**config.mk**
```make
export PLATFORM = asap7
export DESIGN_NAME = serial_adder
export DESIGN_NICKNAME = d
export VERILOG_FILES = /design/src/rtl/adder_pkg.sv /design/src/rtl/fa_chunk.sv /design/src/rtl/serial_adder.sv
export SDC_FILE = /design/constraint.sdc
export NUM_CORES = 1
export LEC_CHECK = 0
export BUFFER_PORTS_ARGS = -buffer_cell BUFx2_ASAP7_75t_R
export CAP_MARGIN = 20
export CORE_UTILIZATION = 62
export CORNER = WC
export DETAILED_ROUTE_END_ITERATION = 10
export PLACE_DENSITY = 0.86
export SKIP_LAST_GASP = 1
export SYNTH_ARGS = -nofsm -noshare
export SYNTH_HDL_FRONTEND = slang
export SYNTH_SLANG_ARGS = --single-unit
```
**constraint.sdc**
```tcl
# times in ps, capacitances in fF
create_clock -name clk -period 707 [get_ports clk]
set_input_delay 70.7 -clock clk [delete_from_list [all_inputs] [get_ports clk]]
set_output_delay 70.7 -clock clk [all_outputs]
set_load 0.5 [all_outputs]
```
**src/rtl/adder_pkg.sv**
```systemverilog
// adder_pkg
// Shared definitions for the serial adder slice:
//   state_t   - controller state encoding (IDLE, RUN, DONE)
//   beats()   - number of CHUNK-bit beats needed for a WIDTH-bit add
//   cnt_width - beat counter width, never narrower than 1 bit
package adder_pkg;

    typedef enum logic [1:0] {
        IDLE = 2'd0,
        RUN  = 2'd1,
        DONE = 2'd2
    } state_t;

    function automatic int beats(input int width, input int chunk);
        return width / chunk;
    endfunction

    function automatic int cnt_width(input int nbeats);
        return (nbeats > 1) ? $clog2(nbeats) : 1;
    endfunction

endpackage

```
**src/rtl/fa_chunk.sv**
```systemverilog
// fa_chunk
// Purely combinational ripple of CHUNK full adders.
// Ports:
//   a, b   [CHUNK-1:0] in  - operand slices
//   cin               in  - carry into bit 0
//   sum    [CHUNK-1:0] out - slice sum
//   carry             out - carry out of the top bit
//   c_msb             out - carry into the top bit (overflow detection)
module fa_chunk #(
    parameter int CHUNK = 4
) (
    input  logic [CHUNK-1:0] a,
    input  logic [CHUNK-1:0] b,
    input  logic             cin,
    output logic [CHUNK-1:0] sum,
    output logic             carry,
    output logic             c_msb
);

    logic [CHUNK:0] c;

    assign c[0] = cin;

    for (genvar i = 0; i < CHUNK; i++) begin : g_fa
        assign sum[i]   = a[i] ^ b[i] ^ c[i];
        assign c[i + 1] = (a[i] & b[i]) | (c[i] & (a[i] ^ b[i]));
    end

    assign carry = c[CHUNK];
    assign c_msb = c[CHUNK - 1];

endmodule

```
**src/rtl/serial_adder.sv**
```systemverilog
// serial_adder
// Multi-cycle adder: sum = a + b + cin over WIDTH bits, CHUNK bits per clock.
// A registered carry links successive chunks; the result and the unsigned
// carry-out / signed overflow flags are held in dedicated output registers.
// Ports:
//   clk, rst_n            - rising-edge clock, async active-low reset
//   in_valid / in_ready   - operand handshake (a, b, cin sampled at accept)
//   out_valid / out_ready - result handshake
//   sum, carry, ovf       - result, carry out of bit WIDTH-1, 2's-comp overflow
//   busy                  - high while an operation is in RUN or DONE
//
// state | meaning
// ------+---------------------------------------------------------------
// IDLE  | waiting for operands, in_ready high
// RUN   | one CHUNK-bit beat per cycle, NBEATS beats in total
// DONE  | result presented with out_valid until out_ready
module serial_adder
    import adder_pkg::*;
#(
    parameter int WIDTH = 16,
    parameter int CHUNK = 4
) (
    input  logic             clk,
    input  logic             rst_n,
    input  logic             in_valid,
    output logic             in_ready,
    input  logic [WIDTH-1:0] a,
    input  logic [WIDTH-1:0] b,
    input  logic             cin,
    output logic             out_valid,
    input  logic             out_ready,
    output logic [WIDTH-1:0] sum,
    output logic             carry,
    output logic             ovf,
    output logic             busy
);

    localparam int NBEATS = beats(WIDTH, CHUNK);
    localparam int CNT_W  = cnt_width(NBEATS);
    localparam int TOP    = WIDTH - CHUNK;
    localparam logic [CNT_W-1:0] LAST = CNT_W'(NBEATS - 1);

    if ((WIDTH % CHUNK) != 0) begin : g_width_check
        $error("serial_adder: WIDTH must be a multiple of CHUNK");
    end

    state_t            state;
    state_t            state_nxt;
    logic [WIDTH-1:0]  a_sh;
    logic [WIDTH-1:0]  b_sh;
    logic [WIDTH-1:0]  s_sh;
    logic [WIDTH-1:0]  s_nxt;
    logic [WIDTH-1:0]  chunk_ext;
    logic              c_reg;
    logic [CNT_W-1:0]  cnt;
    logic              in_ready_q;
    logic [CHUNK-1:0]  ch_sum;
    logic              ch_carry;
    logic              ch_c_msb;
    logic              accept;
    logic              last_beat;

    fa_chunk #(.CHUNK(CHUNK)) u_fa (
        .a     (a_sh[CHUNK-1:0]),
        .b     (b_sh[CHUNK-1:0]),
        .cin   (c_reg),
        .sum   (ch_sum),
        .carry (ch_carry),
        .c_msb (ch_c_msb)
    );

    // in_ready_q is only ever high in IDLE, so it doubles as the accept gate.
    assign accept    = in_valid && in_ready_q;
    assign last_beat = (state == RUN) && (cnt == LAST);

    // New result bits enter at the top; after NBEATS shifts the first chunk
    // has reached bit 0. Written with shifts so CHUNK == WIDTH still elaborates.
    always_comb begin
        chunk_ext              = '0;
        chunk_ext[CHUNK-1:0]   = ch_sum;
        s_nxt                  = (s_sh >> CHUNK) | (chunk_ext << TOP);
    end

    always_comb begin
        state_nxt = state;
        case (state)
            IDLE:    if (accept)    state_nxt = RUN;
            RUN:     if (last_beat) state_nxt = DONE;
            DONE:    if (out_ready) state_nxt = IDLE;
            default:                state_nxt = IDLE;
        endcase
    end

    always_ff @(posedge clk or negedge rst_n) begin
        if (!rst_n) begin
            state <= IDLE;
        end else begin
            state <= state_nxt;
        end
    end

    // Registered ready keeps in_ready low while reset is asserted and
    // raises it on the first edge after release.
    always_ff @(posedge clk or negedge rst_n) begin
        if (!rst_n) begin
            in_ready_q <= 1'b0;
        end else begin
            in_ready_q <= (state_nxt == IDLE);
        end
    end

    always_ff @(posedge clk or negedge rst_n) begin
        if (!rst_n) begin
            a_sh  <= '0;
            b_sh  <= '0;
            s_sh  <= '0;
            c_reg <= 1'b0;
            cnt   <= '0;
        end else begin
            case (state)
                IDLE: begin
                    if (accept) begin
                        a_sh  <= a;
                        b_sh  <= b;
                        s_sh  <= '0;
                        c_reg <= cin;
                        cnt   <= '0;
                    end
                end
                RUN: begin
                    a_sh  <= a_sh >> CHUNK;
                    b_sh  <= b_sh >> CHUNK;
                    s_sh  <= s_nxt;
                    c_reg <= ch_carry;
                    cnt   <= cnt + 1'b1;
                end
                default: ;
            endcase
        end
    end

    // Result registers only move on the completing beat, so the previous
    // result stays readable through IDLE and the next RUN.
    always_ff @(posedge clk or negedge rst_n) begin
        if (!rst_n) begin
            sum   <= '0;
            carry <= 1'b0;
            ovf   <= 1'b0;
        end else if (last_beat) begin
            sum   <= s_nxt;
            carry <= ch_carry;
            ovf   <= ch_c_msb ^ ch_carry;
        end
    end

    assign in_ready  = in_ready_q;
    assign out_valid = (state == DONE);
    assign busy      = (state != IDLE);

endmodule

```
**asap7_excerpts/config.mk**
```make
# Some lines of asap7/config.mk
# A value set with ?= is a default, which the design's own settings replace.
export DONT_USE_CELLS          = *x1p*_ASAP7* *xp*_ASAP7*
export DONT_USE_CELLS          += SDF* ICG*
export PLACE_DENSITY ?= 0.60
export MIN_ROUTING_LAYER       ?= M2
export MIN_CLK_ROUTING_LAYER   ?= M4
export MAX_ROUTING_LAYER       ?= M7
```
**asap7_excerpts/tech.lef**
```lef
# Some lines of asap7/lef/asap7_tech_1x_201209.lef
LAYER M1
  TYPE ROUTING ;
  DIRECTION VERTICAL ;
  PITCH 0.036 ;
  WIDTH 0.018 ;
END M1
LAYER M2
  TYPE ROUTING ;
  DIRECTION HORIZONTAL ;
  WIDTH 0.018 ;
  PITCH 0.045 0.036 ;
END M2
LAYER M3
  TYPE ROUTING ;
  DIRECTION VERTICAL ;
  PITCH 0.036 ;
  WIDTH 0.018 ;
END M3
LAYER M4
  TYPE ROUTING ;
  DIRECTION HORIZONTAL ;
  PITCH 0.048 ;
  WIDTH 0.024 ;
END M4
LAYER M5
  TYPE ROUTING ;
  DIRECTION VERTICAL ;
  PITCH 0.048 ;
  WIDTH 0.024 ;
END M5
LAYER M6
  TYPE ROUTING ;
  DIRECTION HORIZONTAL ;
  PITCH 0.064 ;
  WIDTH 0.032 ;
END M6
LAYER M7
  TYPE ROUTING ;
  DIRECTION VERTICAL ;
  PITCH 0.064 ;
  WIDTH 0.032 ;
  TYPE ROUTING ;
  DIRECTION VERTICAL ;
END M7
# Some lines of asap7/lef/asap7sc7p5t_28_R_1x_220121a.lef
SITE asap7sc7p5t
  CLASS CORE ;
  SIZE 0.054 BY 0.270 ;
END asap7sc7p5t
```
**asap7_excerpts/setRC.tcl**
```tcl
# Some lines of asap7/setRC.tcl
# kohm/um and fF/um, for estimates until the routed wires are extracted.
set_layer_rc -layer M2 -resistance 4.62311E-02 -capacitance 1.84542E-01
set_layer_rc -layer M3 -resistance 3.63251E-02 -capacitance 1.53955E-01
set_layer_rc -layer M4 -resistance 2.03083E-02 -capacitance 1.89434E-01
set_layer_rc -layer M5 -resistance 1.93005E-02 -capacitance 1.71593E-01
set_layer_rc -layer M6 -resistance 1.18619E-02 -capacitance 1.76146E-01
set_layer_rc -layer M7 -resistance 1.25311E-02 -capacitance 1.47030E-01
set_wire_rc -signal -resistance 3.23151E-02 -capacitance 1.73323E-01
set_wire_rc -clock -resistance 5.13971E-02 -capacitance 1.44549E-01
```
**asap7_excerpts/cells.lib**
```liberty
/* Parts of the Liberty data used for synthesis and timing (excerpt, values as in the source).
   Cells: for some kinds of gate, the type with the most total area after synthesis (run 1). Some
   cells of the worst setup path after layout (run 1) are included. Some of that path's arcs have
   their delay table, with only the index points near the path's slews and loads. Units and nominal
   conditions, the same in each file, are given once. Other cells, attributes and tables are
   omitted. */
/* asap7/lib/NLDM/asap7sc7p5t_AO_RVT_SS_nldm_211120.lib.gz */
library (asap7sc7p5t_AO_RVT_SS_nldm_211120) {
  delay_model : table_lookup;
  capacitive_load_unit (1,ff);
  leakage_power_unit : "1pW";
  time_unit : "1ps";
  voltage_unit : "1V";
  input_threshold_pct_fall : 50;
  input_threshold_pct_rise : 50;
  nom_temperature : 100;
  nom_voltage : 0.63;
  output_threshold_pct_fall : 50;
  output_threshold_pct_rise : 50;
  slew_lower_threshold_pct_fall : 10;
  slew_lower_threshold_pct_rise : 10;
  slew_upper_threshold_pct_fall : 90;
  slew_upper_threshold_pct_rise : 90;
  operating_conditions (PVT_0P63V_100C) {
    process : 1;
    temperature : 100;
    voltage : 0.63;
  }
  cell (AO21x1_ASAP7_75t_R) {
    area : 0.08748;
    leakage_power () {
      value : 1595.57;
    }
    pin (Y) {
      direction : output;
      function : "(A1 * A2) + (B)";
      max_capacitance : 46.08;
    }
    pin (A1) {
      direction : input;
      capacitance : 0.514506;
    }
    pin (A2) {
      direction : input;
      capacitance : 0.528252;
    }
    pin (B) {
      direction : input;
      capacitance : 0.529141;
    }
  }
}
/* asap7/lib/NLDM/asap7sc7p5t_INVBUF_RVT_SS_nldm_220122.lib.gz */
library (asap7sc7p5t_INVBUF_RVT_SS_nldm_211120) {
  lu_table_template (delay_template_7x7_x1) {
    variable_1 : input_net_transition;
    variable_2 : total_output_net_capacitance;
  }
  cell (BUFx3_ASAP7_75t_R) {
    area : 0.08748;
    pin (Y) {
      direction : output;
      function : "A";
      max_capacitance : 92.16;
      timing () {
        related_pin : "A";
        timing_sense : positive_unate;
        timing_type : combinational;
        cell_rise (delay_template_7x7_x1) {
          index_1 ("40, 80, 160");
          index_2 ("23.04, 46.08, 92.16");
          values ( \
            "81.7746, 131.14, 229.669", \
            "91.8163, 141.166, 239.709", \
            "105.991, 155.123, 253.688" \
          );
        }
      }
    }
    pin (A) {
      direction : input;
      capacitance : 0.587707;
    }
  }
  cell (INVx1_ASAP7_75t_R) {
    area : 0.04374;
    leakage_power () {
      value : 707.158;
    }
    pin (Y) {
      direction : output;
      function : "!A";
      max_capacitance : 46.08;
      timing () {
        related_pin : "A";
        timing_sense : negative_unate;
        timing_type : combinational;
        cell_fall (delay_template_7x7_x1) {
          index_1 ("160, 320");
          index_2 ("2.88, 5.76");
          values ( \
            "60.0924, 84.6722", \
            "82.2933, 116.631" \
          );
        }
      }
    }
    pin (A) {
      direction : input;
      capacitance : 0.578766;
    }
  }
}
/* asap7/lib/NLDM/asap7sc7p5t_OA_RVT_SS_nldm_211120.lib.gz */
library (asap7sc7p5t_OA_RVT_SS_nldm_211120) {
  cell (OA21x2_ASAP7_75t_R) {
    area : 0.10206;
    leakage_power () {
      value : 2495.68;
    }
    pin (Y) {
      direction : output;
      function : "(A1 * B) + (A2 * B)";
      max_capacitance : 92.16;
    }
    pin (A1) {
      direction : input;
      capacitance : 0.513005;
    }
    pin (A2) {
      direction : input;
      capacitance : 0.542924;
    }
    pin (B) {
      direction : input;
      capacitance : 0.531608;
    }
  }
}
/* asap7/lib/NLDM/asap7sc7p5t_SEQ_RVT_SS_nldm_220123.lib */
library (asap7sc7p5t_SEQ_RVT_SS_nldm_220123) {
  lu_table_template (delay_template_7x7) {
    variable_1 : input_net_transition;
    variable_2 : total_output_net_capacitance;
  }
  cell (DFFASRHQNx1_ASAP7_75t_R) {
    area : 0.37908;
    leakage_power () {
      value : 4004.39;
    }
    pin (QN) {
      direction : output;
      function : "IQN";
      max_capacitance : 46.08;
      timing () {
        related_pin : "CLK";
        timing_sense : non_unate;
        timing_type : rising_edge;
        cell_rise (delay_template_7x7) {
          index_1 ("40, 80, 160");
          index_2 ("1.44, 2.88");
          values ( \
            "96.0466, 109.524", \
            "106.946, 120.426", \
            "122.371, 135.837" \
          );
        }
      }
    }
    pin (CLK) {
      direction : input;
      capacitance : 0.433982;
    }
    pin (D) {
      direction : input;
      capacitance : 0.527811;
    }
    pin (RESETN) {
      direction : input;
      capacitance : 0.704025;
    }
    pin (SETN) {
      direction : input;
      capacitance : 1.02641;
    }
    ff (IQN,IQNN) {
      clear : "!SETN";
      clocked_on : "CLK";
      next_state : "!D";
      preset : "!RESETN";
    }
  }
}
/* asap7/lib/NLDM/asap7sc7p5t_SIMPLE_RVT_SS_nldm_211120.lib.gz */
library (asap7sc7p5t_SIMPLE_RVT_SS_nldm_211120) {
  lu_table_template (delay_template_7x7_x1) {
    variable_1 : input_net_transition;
    variable_2 : total_output_net_capacitance;
  }
  cell (AND2x2_ASAP7_75t_R) {
    area : 0.08748;
    pin (Y) {
      direction : output;
      function : "(A * B)";
      max_capacitance : 92.16;
      timing () {
        related_pin : "B";
        timing_sense : positive_unate;
        timing_type : combinational;
        cell_fall (delay_template_7x7_x1) {
          index_1 ("40, 80, 160");
          index_2 ("1.44, 2.88");
          values ( \
            "40.9098, 45.5245", \
            "52.0512, 57.0897", \
            "67.3305, 72.7524" \
          );
        }
      }
    }
    pin (A) {
      direction : input;
      capacitance : 0.447496;
    }
    pin (B) {
      direction : input;
      capacitance : 0.490388;
    }
  }
  cell (AND3x1_ASAP7_75t_R) {
    area : 0.08748;
    leakage_power () {
      value : 1507.8;
    }
    pin (Y) {
      direction : output;
      function : "(A * B * C)";
      max_capacitance : 46.08;
    }
    pin (A) {
      direction : input;
      capacitance : 0.548668;
    }
    pin (B) {
      direction : input;
      capacitance : 0.511133;
    }
    pin (C) {
      direction : input;
      capacitance : 0.510343;
    }
  }
}
```
# == The excerpt's cells in the synthesized netlist (run 1) ==
# synth_cells_by_type
cell_type,count,total_area_um2
DFFASRHQNx1,68,25.777
AO21x1,54,4.724
OA21x2,41,4.184
AND3x1,28,2.449
INVx1,56,2.449
BUFx3,8,0.700
AND2x2,2,0.175
types not in the excerpt (19),79,8.865
total,336,49.324

# == Worst setup path after layout (run 1), arc by arc ==
# Loads are pin plus wire capacitance. Wire resistance can move a delay away from a plain table lookup.
# layout_launch
kind,reg-to-output
launch_clock_arrival_ps,91.6
# layout_path_arcs
cell_type,pins,edge_in_out,input_wire_delay_ps,input_slew_ps,load_cap_fF,arc_delay_ps,out_arrival_ps
DFFASRHQNx1,CLK to QN,rise to rise,0.0,47.8,1.68,100.3,192.0
BUFx3,A to Y,rise to rise,0.1,45.1,43.83,118.4,310.5
INVx1,A to Y,rise to fall,3.4,234.4,3.22,73.7,387.6
AND2x2,B to Y,fall to fall,0.1,85.5,0.63,50.3,438.0
BUFx2,A to Y,fall to fall,0.1,14.4,0.72,28.6,466.7
# layout_capture
t_arrival_ps,466.7
required_time_ps,636.3
setup_slack_ps,169.6

==> run summary, run 1 <==
Core Footprint: 76.5 sq um
Pre-Repair DR Iteration Count: 4
Multi-input logic area: 18.4 sq um
Pleak: 492 nW
Slowest CP cell: BUFx3
Fin cells: 527
Combinational share of power: 53.6%
Die Wd: 10.9 microns
# fillers: 387
Vias in the first global route: 3,162
Post-Syn Area per Cell: 0.147 sq um
Fraction of layout cells with a size suffix above 1: 30.2%
Vias: 3,422
Crit path DAT: 467 ps
Worst path max stage delay: 118 ps
Clock transition at the registers of the reported paths: 50 ps
Fin crit share: 76.0%
Post-Route WL: 852 microns
Max Cap Viol: 0
Setup crit end kind: output port
# rows: 32
Root Buffer: BUFx2
Hold Vio Cnt, Final: 0
Length of routed M3 wiring: 431 microns
Yosys reg bits: 68
Switching part of the total: 36.6%
Regs by FF count: a_sh: 16 flops, b_sh: 16 flops, sum: 16 flops
Hold slack: 22.8 ps
Remaining Overflow, GRT: 0
Worst slew pin tran: 239 ps
CP Launch Type: flip-flop
Crit-path max FO: 65
Top Metal Used: M5
Crit path time final: 537 ps
Inserted Diodes: 0
Commonest non-fill, non-tap cell in the layout: BUFx2
Die area: 119 sq um
WS Path Type: reg -> out
FMAX: 1860 MHz
Nets: 500
Register area: 25.8 sq um
Register area share after synthesis: 52.3%
Area Growth Syn to Fin: 18.5%
DP Wirelength: 577 microns
Post-synth cell types: 26
Chip Height: 10.9 microns
Largest net degree at the start of global routing: 66
Hold Path Class: in -> reg
Setup violations, final: 0
Final slew viol count: 0
Gp weighted congestion: 0.535
DP Cell Count: 502
Avg Vias per Cell: 6.49
Crit path cell chain: BUFx3 > INVx1 > AND2x2 > BUFx2
Int Power: 322 uW
RSZ-0062 raised after global routing: false
Worst vdd ir: 0.00305 V
DRC Markers: 0
Total GRT Usage: 9.02%
Worst skew pair latency: 94 ps
Initial Utilization: 64.5%
Reg power frac: 35.1%
Power Density: 8700 mW/mm^2
Drt first-iter violations: 149
Commonest non-fill, non-tap cells in the layout: BUFx2, DFFASRHQNx1, TIEHIx1, INVx1, AO21x1
CTS H-tree lvls: 3
M4 routed WL: 99 microns
Boundary pin count: 58
Skew final: 8.63 ps
Post-synthesis compound-gate area fraction: 24.9%
PostCTS Resize Cnt: 0
Fin area: 58.5 sq um
Mapped Cells: 336
Placed standard-cell area: 56.2 sq um
R2r setup slk: 173 ps
Adder-Cell Fraction of Synth Area: 1.66%
Mapped Area: 49.3 sq um
Largest family of logic cells by synthesized area: compound AO/OA/AOI/OAI gates
Clk network pwr share: 11.4%
CTS buffer count: 9
Post-DRT Antenna Nets: 0
First-pass GRT wire length: 1.41 mm
Simple-gate share of the synthesized area: 10.5%
Ys Warns: 1
Post-synthesis xor/xnor area fraction: 0.325%
CTS tree: done
TNS Setup: 0 ps
Net Switching: 186 uW
CTS Buffer Depth: 2
Status: complete, no violations
M2 wire length: 281 microns
Clock Sinks: 68
DR WL/cell: 1.62 microns
Port Buffer Count: 57
Max transition margin: 25.3%
Design Power: 508 uW
Worst Path Required: 636 ps
[cell type report]
type                       count  share of cell area [%]
sequential                    68                    44.1
multi-input combinational    182                    31.5
timing repair buffer          72                    9.03
tie                           68                    5.09
inverter                      58                    4.39
tap                           64                    3.19
clock buffer                  15                    2.67
[what timing repair did]
action	4_1_cts	5_1_grt
setup buffers	0	0
hold buffers	8	2
hold endpoints to repair	8	2
[final timing paths]
check,startpoint,endpoint,cells after the start
setup / recovery,state[1]$_DFF_PN0_,out_valid,4
hold / removal,b[12],b_sh[12]$_DFFE_PN0P_,3
setup reg to reg,state[0]$_DFF_PN0_,s_sh[12]$_DFFE_PN0P_,5
hold reg to reg,s_sh[15]$_DFFE_PN0P_,s_sh[11]$_DFFE_PN0P_,1
max in group asynchronous,rst_n,cnt[0]$_DFFE_PN0P_,3
min in group asynchronous,rst_n,a_sh[13]$_DFFE_PN0P_,2
[cell usage after synthesis]
cell type,count,area share (%)
AND2x2,2,0.35
AND2x4,1,0.30
AND3x1,28,5.0
AND4x1,1,0.21
AO21x1,54,9.6
AO22x1,5,1.3
AO22x2,3,0.89
AO32x1,2,0.47
BUFx2,13,1.9
BUFx3,8,1.4
BUFx4f,1,0.24
BUFx6f,5,1.5
DFFASRHQNx1,68,52
FAx1,4,1.7
INVx1,56,5.0
INVx2,2,0.24
NAND2x1,18,3.2
NAND2x2,1,0.30
NOR3x1,1,0.33
OA211x2,2,0.47
OA21x2,41,8.5
OAI21x1,3,0.71
OAI22x1,10,3.0
OR3x1,5,0.89
TIEHIx1,1,0.089
XOR2x2,1,0.33
[power by group through the flow]
stage | logic [mW] | clock network, mW | registers [mW]
after global placement | 0.266 | 0 | 0.180
after detailed placement | 0.270 | 0 | 0.181
after global routing | 0.287 | 0.0608 | 0.181
final | 0.272 | 0.0578 | 0.178
after CTS | 0.272 | 0.0580 | 0.179
after floorplan | 0.255 | 0 | 0.177
[worst max-delay path: cells and delay by family (launching register included)]
kind,cells,cell delay (ps)
simple gates,1,50
flops,1,100
buf+inv,3,221
[stage by stage]
stage               utilization [%]  worst slack (ps)
detailed placement             73.4               182
global placement               73.4               191
CTS                            76.2               165
global route                   76.4               143
floorplan                         -               239
finish                         76.4               170
[logic make-up (layout without fill, tap and decap cells)]
kind of cell	count (synthesis)	after routing
adder cells (fa/ha/maj)	4	4
other	1	68
flip-flops	68	68
AO/OA/AOI/OAI	120	120
buffers and inverters	85	145
AND/OR/NAND/NOR	57	57
XOR/XNOR	1	1
[routing by layer]
metal | vias up | track usage, %
M1 | 1274 | -
M2 | 1872 | 19.7
M3 | 239 | 17.8
M4 | 37 | 3.11
M5 | 0 | 3.92
M6 | 0 | 0
M7 | - | 0
Note: power is estimated with default switching activity, not from simulation.
==> inputs of run 2 (changes only) <==
--- a/config.mk
+++ b/config.mk
@@ -7,10 +7,10 @@
 export LEC_CHECK = 0
 export BUFFER_PORTS_ARGS = -buffer_cell BUFx2_ASAP7_75t_R
 export CAP_MARGIN = 20
-export CORE_UTILIZATION = 62
+export CORE_UTILIZATION = 57
 export CORNER = WC
 export DETAILED_ROUTE_END_ITERATION = 10
-export PLACE_DENSITY = 0.86
+export PLACE_DENSITY = 0.8
 export SKIP_LAST_GASP = 1
 export SYNTH_ARGS = -nofsm -noshare
 export SYNTH_HDL_FRONTEND = slang
==> constraint.sdc (replaced) <==
# times in ps, capacitances in fF
create_clock -name clk -period 520 [get_ports clk]
set_input_delay 52 -clock clk [delete_from_list [all_inputs] [get_ports clk]]
set_output_delay 52 -clock clk [all_outputs]
set_load 0.5 [all_outputs]
==> run 2 against run 1 <==
Against the previous run: cell area increased by 3.0%; non-clock buffer count grew 23; register-to-register slack got worse by 150 ps; worst hold slack got worse by 16 ps; global-route usage is 0.065 points lower; via count rose by 2.7%; sequential share of layout area fell by 1.3 points; flip-flop and latch count unchanged; largest cell class unchanged; clock-buffer cell count shrank 4; die area rose by 7.1%; setup slack worse by 150 ps.
==> run summary, run 2 (synthesized netlist as in run 1, its figures left out) <==
Fin area: 60.2 sq um (+3.0%)
CP Launch Type: flip-flop
Inserted Diodes: 0 (unchanged)
Power Density: 11,500 mW/mm^2 (+32%)
Total GRT Usage: 8.96% (-0.065 points)
Clock Sinks: 68 (unchanged)
Max Cap Viol: 0 (unchanged)
Worst Path Required: 588 ps (-49 ps)
Hold Vio Cnt, Final: 0 (unchanged)
Boundary pin count: 58 (unchanged)
DRC Markers: 0 (unchanged)
Status: complete, no violations
CTS tree: done
Commonest non-fill, non-tap cells in the layout: BUFx2, DFFASRHQNx1, TIEHIx1, INVx1, AO21x1
Clock transition at the registers of the reported paths: 59 ps (+8 ps)
Pleak: 513 nW (+4.3%)
Worst vdd ir: 0.00384 V (+26%)
Area Growth Syn to Fin: 22.1%
CTS H-tree lvls: 3 (unchanged)
Placed standard-cell area: 56.8 sq um (+1.1%)
Post-layout utilization of the core: 71.0% (-5.4 points)
Cell class contributing the biggest share of worst-path delay: adder cells
Gp weighted congestion: 0.537 (+0.37%)
Skew final: 10.4 ps (+1.75 ps)
Commonest non-fill, non-tap cell in the layout: BUFx2
DP Cell Count: 511 (+1.8%)
Regs by FF count: a_sh: 16 flops, b_sh: 16 flops, sum: 16 flops
Crit path time final: 498 ps
Die Wd: 11.3 microns (+3.5%)
Core Footprint: 84.8 sq um (+11%)
Port Buffer Count: 57 (unchanged)
Chip Height: 11.3 microns (+3.5%)
Die area: 128 sq um (+7.1%)
Fin crit share: 95.8%
DP Wirelength: 605 microns (+4.7%)
Root Buffer: BUFx2
Vias in the first global route: 3,313 (+4.8%)
Pre-Repair DR Iteration Count: 4 (unchanged)
Hold Path Class: in -> reg
Most used cell, CP: FAx1
Post-DRT Antenna Nets: 0 (unchanged)
Crit-path max FO: 3 (-95%)
Setup crit end kind: flip-flop
FMAX: 2010 MHz
Worst path max stage delay: 96 ps (-22 ps)
Vias: 3,515 (+2.7%)
Initial Utilization: 58.2% (-6.3 points)
Max transition margin: 27.4% (+2.1 points)
First-pass GRT wire length: 1.46 mm (+3.1%)
Final slew viol count: 0 (unchanged)
CTS Buffer Depth: 2 (unchanged)
DR WL/cell: 1.58 microns (-2.0%)
Post-Route WL: 879 microns (+3.2%)
Worst skew pair latency: 96 ps (+3 ps)
Crit path DAT: 566 ps (+99 ps)
# rows: 34 (+6.3%)
CTS buffer count: 9 (unchanged)
RR Startpoint: a_sh[0]$_DFFE_PN0P_
Worst slew pin tran: 232 ps (-6.79 ps)
Crit path cell chain: INVx1 > FAx1 > INVx1 > FAx1 > FAx1 > INVx1 > FAx1 > XOR2x2 > OR3x1 > OA21x2
Nets: 523 (+4.6%)
CP bufs+invs: 3 (unchanged)
Avg Vias per Cell: 6.33 (-2.5%)
Remaining Overflow, GRT: 0 (unchanged)
Slowest CP cell: DFFASRHQNx1
Crit. Startpoint: a_sh[0]$_DFFE_PN0P_
Hold Crit Start: b[8]
Fraction of layout cells with a size suffix above 1: 33.9% (+3.6 points)
Largest net degree at the start of global routing: 51 (-23%)
Design Power: 692 uW (+36%)
RSZ-0062 raised after global routing: false
WS Path Type: reg -> reg
Fin cells: 555 (+5.3%)
Setup violations, final: 0 (unchanged)
Drt first-iter violations: 102 (-32%)
TNS Setup: 0 ps (unchanged)
run 2: cell types whose count changed in the layout (fill, tap and decap cells not counted), sizes merged:
cell  delta
BUF     +19
INV      +5
run 2: final cells by class:
| type | count | area (sq um) |
|---|---|---|
| fillers | 449 | 24.6 |
| repair buffers | 95 | 7.09 |
| flip-flops and latches | 68 | 25.8 |
| well taps | 68 | 1.98 |
| inverters | 58 | 2.58 |
| multi-input cells | 182 | 18.4 |
| clock inverters | 5 | 0.423 |
| tie cells | 68 | 2.97 |
| clock buffers | 11 | 0.933 |
run 2: worst reg2reg max path, delay by kind of cell, from the launching register on:
kind,cells,stage delay [ps]
adder cells (fa/ha/maj),4,177
flip-flops,1,96
XOR/XNOR,1,49
buffers and inverters,3,90
AO/OA/AOI/OAI,1,32
AND/OR/NAND/NOR,1,25
run 2: metal layers:
metal / track usage [%] / up-vias / wire length [microns]
M1: - / 1322 / -
M2: 18.3 / 1949 / 310
M4: 3.42 / 36 / 84
M3: 19.3 / 208 / 451
M7: 0 / - / 0
M5: 2.85 / 0 / 32
M6: 0 / 0 / 0
run 2: repair_timing:
action | 4_1_cts | 5_1_grt
setup buffers | 0 | 1
endpoints found under the hold margin | 59 | 9
gates resized for setup | 0 | 1
hold buffers | 18 | 9
endpoints found under the setup margin | 0 | 1
run 2: worst paths after layout:
| kind | to | slack, ps | cells past startpoint |
|---|---|---|---|
| worst min-delay path | b_sh[8]$_DFFE_PN0P_ | 7 | 3 |
| worst max register to register | ovf$_DFFE_PN0P_ | 22 | 10 |
| worst max-delay path | ovf$_DFFE_PN0P_ | 22 | 10 |
| worst min register to register | s_sh[10]$_DFFE_PN0P_ | 77 | 1 |
| min in group asynchronous | a_sh[13]$_DFFE_PN0P_ | 8 | 2 |
| max in group asynchronous | b_sh[4]$_DFFE_PN0P_ | 343 | 3 |
run 2: report_power, final:
part	switching, mW	leakage, nW	internal (mW)
sequential	0.0309	161	0.210
combinational	0.185	331	0.195
clock	0.0450	20.4	0.0253
total	0.261	513	0.430
run 2: stage by stage:
step	setup WS (ps)	hold slack [ps]
3_3_place_gp	39.5	82.5
6_report	21.6	6.89
2_1_floorplan	51.8	23.8
5_1_grt	2.37	0.685
4_1_cts	21.8	0.338
3_5_place_dp	33.0	84.3
==> inputs of run 3 (changes only) <==
--- a/config.mk
+++ b/config.mk
@@ -10,6 +10,7 @@
 export CORE_UTILIZATION = 57
 export CORNER = WC
 export DETAILED_ROUTE_END_ITERATION = 10
+export GPL_TIMING_DRIVEN = 0
 export PLACE_DENSITY = 0.8
 export SKIP_LAST_GASP = 1
 export SYNTH_ARGS = -nofsm -noshare
==> run 3 against run 2 <==
Against the previous run: combinational power increased by 11%; die area unchanged; sequential power barely moved; critical path type unchanged.
==> run summary, run 3 (synthesized netlist as in run 1, its figures left out) <==
RSZ-0062 raised after global routing: true
Nets: 546 (+4.4%)
Fraction of layout cells with a size suffix above 1: 37.1% (+3.2 points)
# rows: 34 (unchanged)
Root Buffer: BUFx2
Die Wd: 11.3 microns (unchanged)
Worst Path Required: 590 ps (+2 ps)
Largest net degree at the start of global routing: 32 (-37%)
CTS tree: done
Power Density: 11,700 mW/mm^2 (+1.8%)
Pleak: 565 nW (+10%)
Combinational share of power: 57.1% (+2.2 points)
Fin crit share: 96.4% (+0.58 points)
Net Switching: 274 uW (+5.1%)
Core Footprint: 84.8 sq um (unchanged)
Crit path DAT: 571 ps (+5 ps)
RR Startpoint: a_sh[0]$_DFFE_PN0P_
Die area: 128 sq um (unchanged)
Status: complete, no violations
CP Launch Type: flip-flop
Post-Route WL: 996 microns (+13%)
CTS H-tree lvls: 3 (unchanged)
Pre-Repair DR Iteration Count: 4 (unchanged)
Max transition margin: 61.3% (+34 points)
CTS Buffer Depth: 2 (unchanged)
Worst vdd ir: 0.00363 V (-5.5%)
Commonest non-fill, non-tap cell in the layout: BUFx2
WS Path Type: reg -> reg
Setup violations, final: 0 (unchanged)
Register area: 25.8 sq um (unchanged)
Hold Path Class: in -> reg
Inserted Diodes: 0 (unchanged)
Crit. Startpoint: a_sh[0]$_DFFE_PN0P_
Skew final: 8.76 ps (-1.62 ps)
Commonest non-fill, non-tap cells in the layout: BUFx2, DFFASRHQNx1, TIEHIx1, INVx1, AO21x1
DRC Markers: 0 (unchanged)
Vias: 3,694 (+5.1%)
Regs by FF count: a_sh: 16 flops, b_sh: 16 flops, sum: 16 flops
Post-layout utilization of the core: 74.2% (+3.1 points)
First-pass GRT wire length: 1.59 mm (+9.1%)
Final slew viol count: 0 (unchanged)
Hold Crit Start: a[11]
Chip Height: 11.3 microns (unchanged)
M4 routed WL: 116 microns (+38%)
Boundary pin count: 58 (unchanged)
Avg Vias per Cell: 6.39 (+0.91%)
Design Power: 735 uW (+6.3%)
Setup crit end kind: flip-flop
Clock Sinks: 68 (unchanged)
FMAX: 1990 MHz (-0.60%)
Reg power frac: 32.7% (-2.2 points)
Length of routed M3 wiring: 526 microns (+17%)
Remaining Overflow, GRT: 0 (unchanged)
M2 wire length: 317 microns (+2.3%)
Initial Utilization: 58.2% (unchanged)
Gp weighted congestion: 0.538 (+0.15%)
Int Power: 460 uW (+7.0%)
Switching part of the total: 37.3% (-0.41 points)
DP Wirelength: 703 microns (+16%)
# fillers: 452 (+0.67%)
Worst skew pair latency: 98 ps (about the same)
CTS buffer count: 9 (unchanged)
Crit-path max FO: 3 (unchanged)
Clock transition at the registers of the reported paths: 56 ps (-2 ps)
TNS Setup: 0 ps (unchanged)
Drt first-iter violations: 79 (-23%)
DP Worst Slack: 25.9 ps (-7.10 ps)
Area Growth Syn to Fin: 27.5%
DR WL/cell: 1.72 microns (+8.8%)
Max Cap Viol: 0 (unchanged)
Placed standard-cell area: 59.0 sq um (+4.0%)
Crit path time final: 501 ps (+3.00 ps)
Fin area: 62.9 sq um (+4.4%)
Vias in the first global route: 3,524 (+6.4%)
Port Buffer Count: 57 (unchanged)
Setup ws final: 18.6 ps (-3.00 ps)
Hold Vio Cnt, Final: 0 (unchanged)
Multi-input logic area: 18.4 sq um (unchanged)
Post-DRT Antenna Nets: 0 (unchanged)
Clk network pwr share: 10.2% (about the same)
Worst slew pin tran: 124 ps (-108 ps)
Total GRT Usage: 9.92% (+0.96 points)
## run 3: cell types whose count changed in the layout (fill, tap and decap cells not counted), sizes merged
cell  change
BUF      +23
## run 3: final cells by class
class | instances | share of cell area (%)
Sequential cell | 68 | 41.0
Multi-Input combinational cell | 182 | 29.3
Timing Repair Buffer | 92 | 11.5
Tie cell | 68 | 4.73
Inverter | 58 | 4.13
Buffer | 26 | 3.85
Tap cell | 68 | 3.15
Clock buffer | 11 | 1.69
Clock inverter | 5 | 0.626
## run 3: worst paths after layout
kind                                   endpoint  slack, ps  cells past startpoint
setup / recovery                ovf$_DFFE_PN0P_         19                     10
hold / removal             a_sh[11]$_DFFE_PN0P_          7                      3
setup reg to reg                ovf$_DFFE_PN0P_         19                     10
hold reg to reg            s_sh[11]$_DFFE_PN0P_         82                      1
max in group asynchronous  s_sh[14]$_DFFE_PN0P_        458                      4
min in group asynchronous   a_sh[8]$_DFFE_PN0P_         15                      4
## run 3: metal layers
layer  part of all wire [%]  track usage, %  up-vias
M7                        0               0        -
M6                        0               0        0
M5                      3.5            3.42        0
M4                       12            3.29       37
M3                       53            21.0      275
M2                       32            20.9     2015
M1                        -               -     1367
## run 3: repair_timing
action / CTS / global route
setup buffers: 0 / 3
hold endpoints to repair: 78 / 13
resized for setup: 0 / 2
hold buffers: 17 / 13
endpoints found under the setup margin: 0 / 4
## run 3: worst max-delay path: stages (launching register included)
cell	delay [ps]
DFFASRHQNx1	97
INVx2	21
FAx1	35
INVx1	28
FAx1	52
FAx1	47
INVx1	32
FAx1	43
XOR2x2	61
OR3x1	25
OA21x2	31
## run 3: stage by stage
stage / instances / hold slack [ps]
global route: 578 / 0.109
CTS: 563 / 0.125
floorplan: 403 / 23.8
finish: 578 / 7.39
global placement: 528 / 82.7
detailed placement: 530 / 54.8
## run 3: power groups by stage
stage / combinational (mW) / clock, mW / sequential [mW]
global route: 0.440 / 0.0792 / 0.243
floorplan: 0.347 / 0 / 0.241
CTS: 0.416 / 0.0751 / 0.240
detailed placement: 0.412 / 0 / 0.245
global placement: 0.405 / 0 / 0.244
finish: 0.420 / 0.0749 / 0.240
